### config.mk
export PLATFORM = asap7
export DESIGN_NAME = alu_arbiter_flat
export DESIGN_NICKNAME = d
export VERILOG_FILES = /design/src/rtl/alu_arbiter_pkg.sv /design/src/rtl/alu_arbiter_if.sv /design/src/rtl/ALU_32.sv /design/src/rtl/alu_arbiter_rr_pick.sv /design/src/rtl/alu_arbiter.sv /design/src/flat_wrapper.sv
export SDC_FILE = /design/constraint.sdc
export NUM_CORES = 2
export LEC_CHECK = 0
export BUFFER_PORTS_ARGS = -buffer_cell BUFx2_ASAP7_75t_R
export CORE_MARGIN = 2.5
export CORE_UTILIZATION = 30
export CORNER = BC
export DETAILED_ROUTE_END_ITERATION = 10
export MAX_ROUTING_LAYER = M5
export PLACE_DENSITY = 0.46
export SETUP_SLACK_MARGIN = 40.0
export SLEW_MARGIN = 20
export SYNTH_ARGS = -nofsm -noshare
export SYNTH_HDL_FRONTEND = slang
export SYNTH_SLANG_ARGS = --single-unit
### constraint.sdc
# times in ps, capacitances in fF
create_clock -name clk -period 1139 [get_ports clk]
set_input_delay 56.95 -clock clk [delete_from_list [all_inputs] [get_ports clk]]
set_output_delay 56.95 -clock clk [all_outputs]
set_load 10 [all_outputs]
### src/rtl/alu_arbiter_pkg.sv
// Shared definitions for the ALU arbiter slice.
// Holds the FSM state encoding, datapath widths and the ALU_32 opcode
// constants ({Shift,Ainvert,Binvert,CarryIn,Op2,Op1,Op0}).
package alu_arbiter_pkg;

  localparam int DATA_W  = 32;
  localparam int SHAMT_W = 5;
  localparam int OP_W    = 7;

  typedef enum logic [1:0] {
    IDLE = 2'd0,
    EXEC = 2'd1,
    DONE = 2'd2
  } state_t;

  localparam logic [OP_W-1:0] OP_AND  = 7'b0000000;
  localparam logic [OP_W-1:0] OP_OR   = 7'b0000001;
  localparam logic [OP_W-1:0] OP_ADD  = 7'b0000010;
  localparam logic [OP_W-1:0] OP_SUB  = 7'b0001110;
  localparam logic [OP_W-1:0] OP_SLT  = 7'b0001111;
  localparam logic [OP_W-1:0] OP_NOR  = 7'b0011000;
  localparam logic [OP_W-1:0] OP_NAND = 7'b0011001;
  localparam logic [OP_W-1:0] OP_MUL  = 7'b0100000;
  localparam logic [OP_W-1:0] OP_SLL  = 7'b1000000;
  localparam logic [OP_W-1:0] OP_LOG2 = 7'b1100000;

endpackage

### src/rtl/alu_arbiter_if.sv
// Requester-side bus of the ALU arbiter.
// master: the client side (drives req and packed operands, sees grant/done/result).
// slave : the arbiter side.
// Packing: requester i owns a_in/b_in[32i+31:32i], h_in[5i+4:5i], op_in[7i+6:7i].
interface alu_arbiter_if #(parameter int N = 4);

  logic [N-1:0]                        req;
  logic [alu_arbiter_pkg::DATA_W*N-1:0]  a_in;
  logic [alu_arbiter_pkg::DATA_W*N-1:0]  b_in;
  logic [alu_arbiter_pkg::SHAMT_W*N-1:0] h_in;
  logic [alu_arbiter_pkg::OP_W*N-1:0]    op_in;
  logic [N-1:0]                        grant;
  logic [N-1:0]                        done;
  logic [alu_arbiter_pkg::DATA_W-1:0]    result;
  logic                                zero;
  logic                                overflow;
  logic                                busy;

  modport master (
    output req, a_in, b_in, h_in, op_in,
    input  grant, done, result, zero, overflow, busy
  );

  modport slave (
    input  req, a_in, b_in, h_in, op_in,
    output grant, done, result, zero, overflow, busy
  );

endinterface

### src/rtl/ALU_32.sv
// 32-bit combinational ALU shared by the arbiter.
// Ports: A, B operands; H shift amount; alu_op opcode;
//        Result, Zero (Result==0), Overflow (signed overflow of ADD/SUB/SLT).
// Unknown opcodes produce Result=0.
module ALU_32
  import alu_arbiter_pkg::*;
(
  input  logic [DATA_W-1:0]  A,
  input  logic [DATA_W-1:0]  B,
  input  logic [SHAMT_W-1:0] H,
  input  logic [OP_W-1:0]    alu_op,
  output logic [DATA_W-1:0]  Result,
  output logic               Zero,
  output logic               Overflow
);

  logic [DATA_W-1:0]  sum;
  logic [DATA_W-1:0]  diff;
  logic               add_ovf;
  logic               sub_ovf;
  logic [SHAMT_W-1:0] log2_val;

  always_comb begin
    sum      = A + B;
    diff     = A - B;
    add_ovf  = (A[DATA_W-1] == B[DATA_W-1]) && (sum[DATA_W-1] != A[DATA_W-1]);
    sub_ovf  = (A[DATA_W-1] != B[DATA_W-1]) && (diff[DATA_W-1] != A[DATA_W-1]);
    log2_val = '0;
    // Highest set bit of A; A==0 yields 0.
    for (int i = 0; i < DATA_W; i++) begin
      if (A[i]) log2_val = SHAMT_W'(i);
    end

    Result   = '0;
    Overflow = 1'b0;
    case (alu_op)
      OP_AND:  Result = A & B;
      OP_OR:   Result = A | B;
      OP_ADD:  begin Result = sum;  Overflow = add_ovf; end
      OP_SUB:  begin Result = diff; Overflow = sub_ovf; end
      // Sign of the difference corrected by overflow gives the true signed compare.
      OP_SLT:  begin Result = {{(DATA_W-1){1'b0}}, diff[DATA_W-1] ^ sub_ovf}; Overflow = sub_ovf; end
      OP_NOR:  Result = ~(A | B);
      OP_NAND: Result = ~(A & B);
      OP_MUL:  Result = A * B;
      OP_SLL:  Result = B << H;
      OP_LOG2: Result = {{(DATA_W-SHAMT_W){1'b0}}, log2_val};
      default: Result = '0;
    endcase
    Zero = (Result == '0);
  end

endmodule

### src/rtl/alu_arbiter_rr_pick.sv
// Round-robin picker (combinational).
// Ports: req (N requests), pointer (first index to consider)
//        -> winner_oh (one-hot), winner_idx (binary), found (any request).
// Scan order is pointer, pointer+1, ... wrapping modulo N.
module alu_arbiter_rr_pick #(
  parameter int N  = 4,
  parameter int PW = 3
) (
  input  logic [N-1:0]  req,
  input  logic [PW-1:0] pointer,
  output logic [N-1:0]  winner_oh,
  output logic [PW-1:0] winner_idx,
  output logic          found
);

  localparam int CW = PW + 1;

  logic [CW-1:0] cand;

  always_comb begin
    found      = 1'b0;
    winner_idx = '0;
    cand       = '0;
    // Walk offsets from the farthest back to the nearest so the closest
    // asserted request to the pointer is the last (winning) assignment.
    for (int i = N - 1; i >= 0; i--) begin
      cand = {1'b0, pointer} + CW'(i);
      if (cand >= CW'(N)) cand = cand - CW'(N);
      for (int j = 0; j < N; j++) begin
        if (req[j] && (cand == CW'(j))) begin
          found      = 1'b1;
          winner_idx = PW'(j);
        end
      end
    end
  end

  for (genvar gi = 0; gi < N; gi++) begin : g_oh
    assign winner_oh[gi] = found && (winner_idx == PW'(gi));
  end

endmodule

### src/rtl/alu_arbiter.sv
// Round-robin arbiter sharing one ALU_32 between N requesters.
// Ports: clk (rising edge), reset (asynchronous, active-low),
//        bus (alu_arbiter_if.slave: req/operands in, grant/done/result/zero/
//        overflow/busy out).
// Flow: IDLE picks a winner and latches its operands, EXEC captures the ALU
// outputs and pulses done, DONE releases the grant. One op per 3 cycles.
module alu_arbiter
  import alu_arbiter_pkg::*;
#(
  parameter int N  = 4,
  parameter int PW = 3
) (
  input  logic          clk,
  input  logic          reset,
  alu_arbiter_if.slave  bus
);

  localparam int CW = PW + 1;

  state_t             state_reg;
  logic [N-1:0]       grant_reg;
  logic [N-1:0]       done_reg;
  logic [DATA_W-1:0]  result_reg;
  logic               zero_reg;
  logic               overflow_reg;
  logic               busy_reg;
  logic [PW-1:0]      pointer_reg;
  logic [DATA_W-1:0]  a_reg;
  logic [DATA_W-1:0]  b_reg;
  logic [SHAMT_W-1:0] h_reg;
  logic [OP_W-1:0]    op_reg;

  logic [N-1:0]       winner_oh;
  logic [PW-1:0]      winner_idx;
  logic               found;
  logic [PW-1:0]      pointer_next;
  logic [CW-1:0]      ptr_inc;
  logic [DATA_W-1:0]  a_sel;
  logic [DATA_W-1:0]  b_sel;
  logic [SHAMT_W-1:0] h_sel;
  logic [OP_W-1:0]    op_sel;
  logic [DATA_W-1:0]  alu_result;
  logic               alu_zero;
  logic               alu_overflow;

  alu_arbiter_rr_pick #(.N(N), .PW(PW)) u_pick (
    .req        (bus.req),
    .pointer    (pointer_reg),
    .winner_oh  (winner_oh),
    .winner_idx (winner_idx),
    .found      (found)
  );

  // Operand mux driven by the one-hot winner.
  always_comb begin
    a_sel  = '0;
    b_sel  = '0;
    h_sel  = '0;
    op_sel = '0;
    for (int i = 0; i < N; i++) begin
      if (winner_oh[i]) begin
        a_sel  = bus.a_in[DATA_W*i +: DATA_W];
        b_sel  = bus.b_in[DATA_W*i +: DATA_W];
        h_sel  = bus.h_in[SHAMT_W*i +: SHAMT_W];
        op_sel = bus.op_in[OP_W*i +: OP_W];
      end
    end
  end

  always_comb begin
    ptr_inc      = {1'b0, winner_idx} + CW'(1);
    pointer_next = (ptr_inc >= CW'(N)) ? '0 : ptr_inc[PW-1:0];
  end

  ALU_32 u_alu (
    .A        (a_reg),
    .B        (b_reg),
    .H        (h_reg),
    .alu_op   (op_reg),
    .Result   (alu_result),
    .Zero     (alu_zero),
    .Overflow (alu_overflow)
  );

  always_ff @(posedge clk or negedge reset) begin
    if (!reset) begin
      state_reg    <= IDLE;
      grant_reg    <= '0;
      done_reg     <= '0;
      result_reg   <= '0;
      zero_reg     <= 1'b0;
      overflow_reg <= 1'b0;
      busy_reg     <= 1'b0;
      pointer_reg  <= '0;
      a_reg        <= '0;
      b_reg        <= '0;
      h_reg        <= '0;
      op_reg       <= '0;
    end else begin
      case (state_reg)
        IDLE: begin
          if (found) begin
            state_reg   <= EXEC;
            grant_reg   <= winner_oh;
            busy_reg    <= 1'b1;
            pointer_reg <= pointer_next;
            a_reg       <= a_sel;
            b_reg       <= b_sel;
            h_reg       <= h_sel;
            op_reg      <= op_sel;
          end
        end
        EXEC: begin
          state_reg    <= DONE;
          result_reg   <= alu_result;
          zero_reg     <= alu_zero;
          overflow_reg <= alu_overflow;
          done_reg     <= grant_reg;
        end
        DONE: begin
          // result/zero/overflow deliberately hold until the next capture.
          state_reg <= IDLE;
          grant_reg <= '0;
          done_reg  <= '0;
          busy_reg  <= 1'b0;
        end
        default: begin
          state_reg <= IDLE;
          grant_reg <= '0;
          done_reg  <= '0;
          busy_reg  <= 1'b0;
        end
      endcase
    end
  end

  assign bus.grant    = grant_reg;
  assign bus.done     = done_reg;
  assign bus.result   = result_reg;
  assign bus.zero     = zero_reg;
  assign bus.overflow = overflow_reg;
  assign bus.busy     = busy_reg;

endmodule

### src/flat_wrapper.sv
// flat-port wrapper written by rule: the top's interface ports become plain ports
module alu_arbiter_flat import alu_arbiter_pkg::*;
#(
  parameter int N  = 4,
  parameter int PW = 3
)
  (clk, reset, bus_req, bus_a_in, bus_b_in, bus_h_in, bus_op_in, bus_grant, bus_done, bus_result, bus_zero, bus_overflow, bus_busy);
  alu_arbiter_if #(.N(N)) bus_i ();
  input  logic clk;
  input  logic reset;
  input wire logic [$bits(bus_i.req)-1:0] bus_req;
  input wire logic [$bits(bus_i.a_in)-1:0] bus_a_in;
  input wire logic [$bits(bus_i.b_in)-1:0] bus_b_in;
  input wire logic [$bits(bus_i.h_in)-1:0] bus_h_in;
  input wire logic [$bits(bus_i.op_in)-1:0] bus_op_in;
  output wire logic [$bits(bus_i.grant)-1:0] bus_grant;
  output wire logic [$bits(bus_i.done)-1:0] bus_done;
  output wire logic [$bits(bus_i.result)-1:0] bus_result;
  output wire logic [$bits(bus_i.zero)-1:0] bus_zero;
  output wire logic [$bits(bus_i.overflow)-1:0] bus_overflow;
  output wire logic [$bits(bus_i.busy)-1:0] bus_busy;
  assign bus_i.req = bus_req;
  assign bus_i.a_in = bus_a_in;
  assign bus_i.b_in = bus_b_in;
  assign bus_i.h_in = bus_h_in;
  assign bus_i.op_in = bus_op_in;
  assign bus_grant = bus_i.grant;
  assign bus_done = bus_i.done;
  assign bus_result = bus_i.result;
  assign bus_zero = bus_i.zero;
  assign bus_overflow = bus_i.overflow;
  assign bus_busy = bus_i.busy;
  alu_arbiter #(.N(N), .PW(PW)) u_core (.clk(clk), .reset(reset), .bus(bus_i));
endmodule
; ---- After elaboration in Yosys (flattened, before gate mapping)
; Index checks and enable logic that the tools add are counted.
[op_classes]
mux = 92
addsub = 10
n_reduce_logical = 33
n_lt_le_gt_ge = 5
multipliers = 1
n_eq_ne = 30
n_shift = 1
bitwise = 6
[op_table]
columns = operator, count
row1 = $pmux 32 s10, 1
row2 = $mux 32, 8
row3 = $mux 5, 34
row4 = $not 32->32, 2
row5 = $mux 3, 15
row6 = $add 32x32->32, 1
row7 = $and 32x32->32, 1
row8 = $eq 4x2->1 const B, 8
row9 = $logic_not 32->1, 1
row10 = $mul 32x32->32, 1
row11 = $or 32x32->32, 1
row12 = $shl 32x5->32, 1
row13 = $sub 32x32->32, 1
row14 = $mux 7, 4
row15 = $logic_and 1x1->1, 22
row16 = $mux 4, 5
row17 = $mux 1, 19
row18 = $eq 4x1->1 const B, 4
row19 = $ge 4x3->1 const B, 4
row20 = $logic_not 4->1, 4
row21 = $pmux 4 s2, 2
row22 = $eq 7x4->1 const B, 2
row23 = $eq 7x5->1 const B, 2
row24 = $eq 7x7->1 const B, 2
row25 = other kinds (24), 33
[totals]
output_inout_bits = 43
reg_bits = 124
elab_cells = 190

; ---- Longest topological paths before layout
[depth]
word_depth = 33
ltp_mapped = 34
depth_no_buf = 30

; ---- By module
; From an unflattened synthesis, not the netlist that was laid out.
[unflattened]
hier_cells = 4493
hier_area_um2 = 483.356
[modules_own_cells]
columns = mod, seq_area_each_um2, n_inst, area_per_inst_um2, cells_per_inst
row1 = ALU_32, 0.000, 1, 364.515, 3559
row2 = alu_arbiter, 46.627, 1, 115.430, 896
row3 = alu_arbiter_rr_pick, 0.000, 1, 3.412, 38

; ---- Worst setup path before layout
; Ideal clock, no wire load.
[synth_timing]
path_kind = reg2reg
start = register u_core.a_reg[1]
end = register u_core.zero_reg, in the netlist u_core.bus.zero
arrival_ps = 847.7
setup_time_ps = 14.9
stages_incl_launch_ff = 32
slack_ps = 276.3
period_less_slack_ps = 862.7
cell_sequence = DFFASRHQNx1 > BUFx2 > BUFx2 > BUFx2 > BUFx2 > BUFx2 > OR2x2 > FAx1 > FAx1 > INVx1 > FAx1 > OR3x1 > AO21x1 > OA21x2 > OA21x2 > XNOR2x2 > XNOR2x2 > FAx1 > INVx1 > FAx1 > FAx1 > NAND2x1 > AOI221x1 > OR3x1 > OA21x2 > OAI21x1 > AND4x1 > AND5x1 > AND5x1 > AND5x1 > AND3x1 > AO32x2
[synth_between]
elab_chain_len = 33
elab_cells_between_ends = 43
[synth_rtl]
columns = element, line
row1 = "start, declared", alu_arbiter.sv:28  ; logic [DATA_W-1:0] a_reg;
row2 = "start signal, assigned", alu_arbiter.sv:107  ; a_reg <= a_sel;
row3 = $mux 1, ALU_32.sv:31  ; if (A[i]) log2_val = SHAMT_W'(i);
row4 = $mux 5 (30 in series), ALU_32.sv:31
row5 = $pmux 32 s10 (*), ALU_32.sv:36  ; case (alu_op)
row6 = $logic_not 32->1 (*), ALU_32.sv:50  ; Zero = (Result == '0);
row7 = "end signal, assigned", alu_arbiter.sv:116  ; zero_reg <= alu_zero;
row8 = "end, declared", alu_arbiter.sv:24  ; logic zero_reg;
; Every way passes the cells marked *; elsewhere a longest branch is shown, timed or not.
; A chain may end at the register's enable or synchronous reset.

; ---- Final worst setup path
[layout_timing]
start = register u_core.a_reg[7]
end = register u_core.zero_reg, in the netlist u_core.bus.zero
[layout_between]
elab_chain_len = 27
elab_cells_between_ends = 37
[layout_rtl]
columns = element, line
row1 = $mux 5 (25 in series), ALU_32.sv:31
row2 = $pmux 32 s10 (*), ALU_32.sv:36
row3 = $logic_not 32->1 (*), ALU_32.sv:50
; Marked as above.

==> run metrics <==
status finished clean; setup violators final 0; cts hold-fix bufs 39; worst-margin pin slew 234 ps; crit path launch type register; Arr. time, crit path 966 ps; CP max stage delay 156 ps; finished layout cell area 493 sq um; Final Hold Viols 0; largest net degree at the start of global routing 81; WS Path Type reg2reg; Die Wd 44.0 um; Ys Warns 1; CP max FO 34; starting density of the core 30.3%; Rel. slew slack 26.9%; Root Driver BUFx8; worst min path class in2reg; area leader, netlist FAx1; synth top area cells FAx1, NOR2x1, DFFASRHQNx1, INVx1, AO21x1; initial drt markers 1082; Worst Clk Skew 12.5 ps; GP Congestion 0.699; Fillers 7764; dpl ws 240 ps; most frequent cell after synthesis INVx1; Boundary Pins 353; Worst path most repeated cell FAx1; minimum clock period 918 ps; fraction of layout cells with a size suffix above 1 34.3%; Unique masters post-synth 42; vias in the first global route 33.0k; cell count after synthesis 4194; Max clock buf depth 2; CP max-delay cell FAx1; die height 44.0 um; Post-DP Area 481 sq um; antenna-violating nets left 0; final setup TNS 0 ps; CP Data Required Time 1187 ps; nets 5191; total grt overflow 0; DRC Markers 0; sequential area share after synthesis 10.2%; TritonRoute pass-1 iters 4; vias post-DR 37.8k; top_reg_cell synth DFFASRHQNx1; IO buf count 352; worst skew pair latency 69 ps; Post-DP HPWL 13600 um; core area 1500 sq um; fin util 32.8%; Mean Syn Cell Area 0.109 sq um; Layout area overhead 8.12%; FP Rows 143; CTS Buf Count 17; fmax 1090 MHz; RSZ-0062 raised after global routing false; critical path endpoint category register; Synth top cells by count INVx1, NOR2x1, FAx1, AO21x1, BUFx2; CTS clk-pin slew, worst paths 11 ps; Sink Count 123; H-Tree Depth 4; FFs w/ async S/R, synth 100%; final WL 17000 um; first-pass GRT wire length 23500 um; Max Cap Violations 0; number of vias per cell 7.79; flop and latch count out of synthesis 123; die area 1930 sq um; post_cts resized 0; worst path bufs/invs 6; WL per Instance 3.50 um; all-layer global routing usage 13.3%; Antenna Diode Count 0; period utilization 80.6%; Crit path max-delay family adder cells; Post-Syn Area 456 sq um; fin. max-slew vios 0; setup bufs post-CTS 0; final worst setup slack 221 ps; CTS tree done; top cell type's share of synthesized area 17.8%
[layout by cell type, fill, tap and decap left out, types with 7 or more instances in the layout]
cell type / n
OA21x2: 166
FAx1: 397
XOR2x2: 103
AND4x1: 23
OAI21x1: 33
AOI22x1: 8
BUFx16f: 17
BUFx6f: 11
AND5x1: 12
BUFx3: 59
NOR2x1: 555
OA211x2: 134
XNOR2x2: 173
DFFASRHQNx1: 123
AOI21x1: 27
AO21x1: 321
AND3x1: 68
OR4x1: 18
BUFx2: 390
NAND3x1: 7
AO22x1: 83
OAI22x1: 7
AO32x1: 40
AOI211x1: 16
MAJx2: 96
OR2x2: 160
INVx1: 792
OR3x1: 68
NOR3x1: 7
NAND2x1: 183
TIEHIx1: 123
AO221x1: 29
AND2x2: 194
[metal layers]
| layer | GRT usage, % | routed length (um) | vias up |
|---|---|---|---|
| M3 | 19.4 | 7740 | 2621 |
| M7 | - | 0 | - |
| M1 | - | - | 12800 |
| M6 | - | 0 | 0 |
| M5 | 1.12 | 264 | 0 |
| M2 | 24.5 | 6800 | 22100 |
| M4 | 4.81 | 2180 | 206 |
[stage by stage]
step,std cells,hold slack [ps]
6_report,4855,14.9
3_3_place_gp,4783,39.7
5_1_grt,4855,10.1
3_5_place_dp,4783,40.1
2_1_floorplan,4316,37.3
4_1_cts,4854,0.126
[worst reg2reg max path: stages (launching register included)]
cell and delay (ps):
DFFASRHQNx1 39, BUFx3 48, NOR2x1 40, FAx1 36, INVx1 15, FAx1 35
INVx1 16, FAx1 30, INVx1 16, FAx1 45, OR3x1 26, INVx1 13
NOR2x1 15, XOR2x2 29, FAx1 29, INVx1 14, FAx1 156, NAND2x1 42
AOI221x1 30, OR3x1 33, OA21x2 22, OAI21x1 9, AND4x1 28, AND5x1 32
AND5x1 32, AND5x1 30, AND3x1 18, AO32x2 20
[logic make-up after synthesis]
logic type,synth area share [%]
AND/OR/NAND/NOR,25.4
AO/OA/AOI/OAI,21.3
XOR/XNOR,9.90
adder cells (fa/ha/maj),20.5
flip-flops,10.2
other,0.00959
buffers and inverters,12.6
[final timing paths]
path	from	to	slack (ps)	cells after the start
worst max-delay path	u_core.a_reg[7]	u_core.bus.zero	221	27
worst min-delay path	bus_a_in[54]	u_core.a_reg[22]	15	3
worst max register to register	u_core.a_reg[7]	u_core.bus.zero	221	27
worst min register to register	u_core.bus.result[31]	u_core.bus.result[31]	40	1
max in group asynchronous	reset	u_core.b_reg[2]	1029	3
min in group asynchronous	reset	u_core.a_reg[0]	20	3
[layout make-up]
type	count	area (sq um)	share of cell area (%)
Clock buffer	19	5.77	1.17
Clock inverter	13	2.65	0.538
Inverter	794	34.8	7.05
Multi-Input combinational cell	2964	352	71.4
Sequential cell	123	46.6	9.46
Tap cell	358	10.4	2.12
Tie cell	123	5.38	1.09
Timing Repair Buffer	461	35.5	7.20
Power is not shown: default switching activity piles up to over one toggle a cycle in this logic, so the estimate is an artifact.
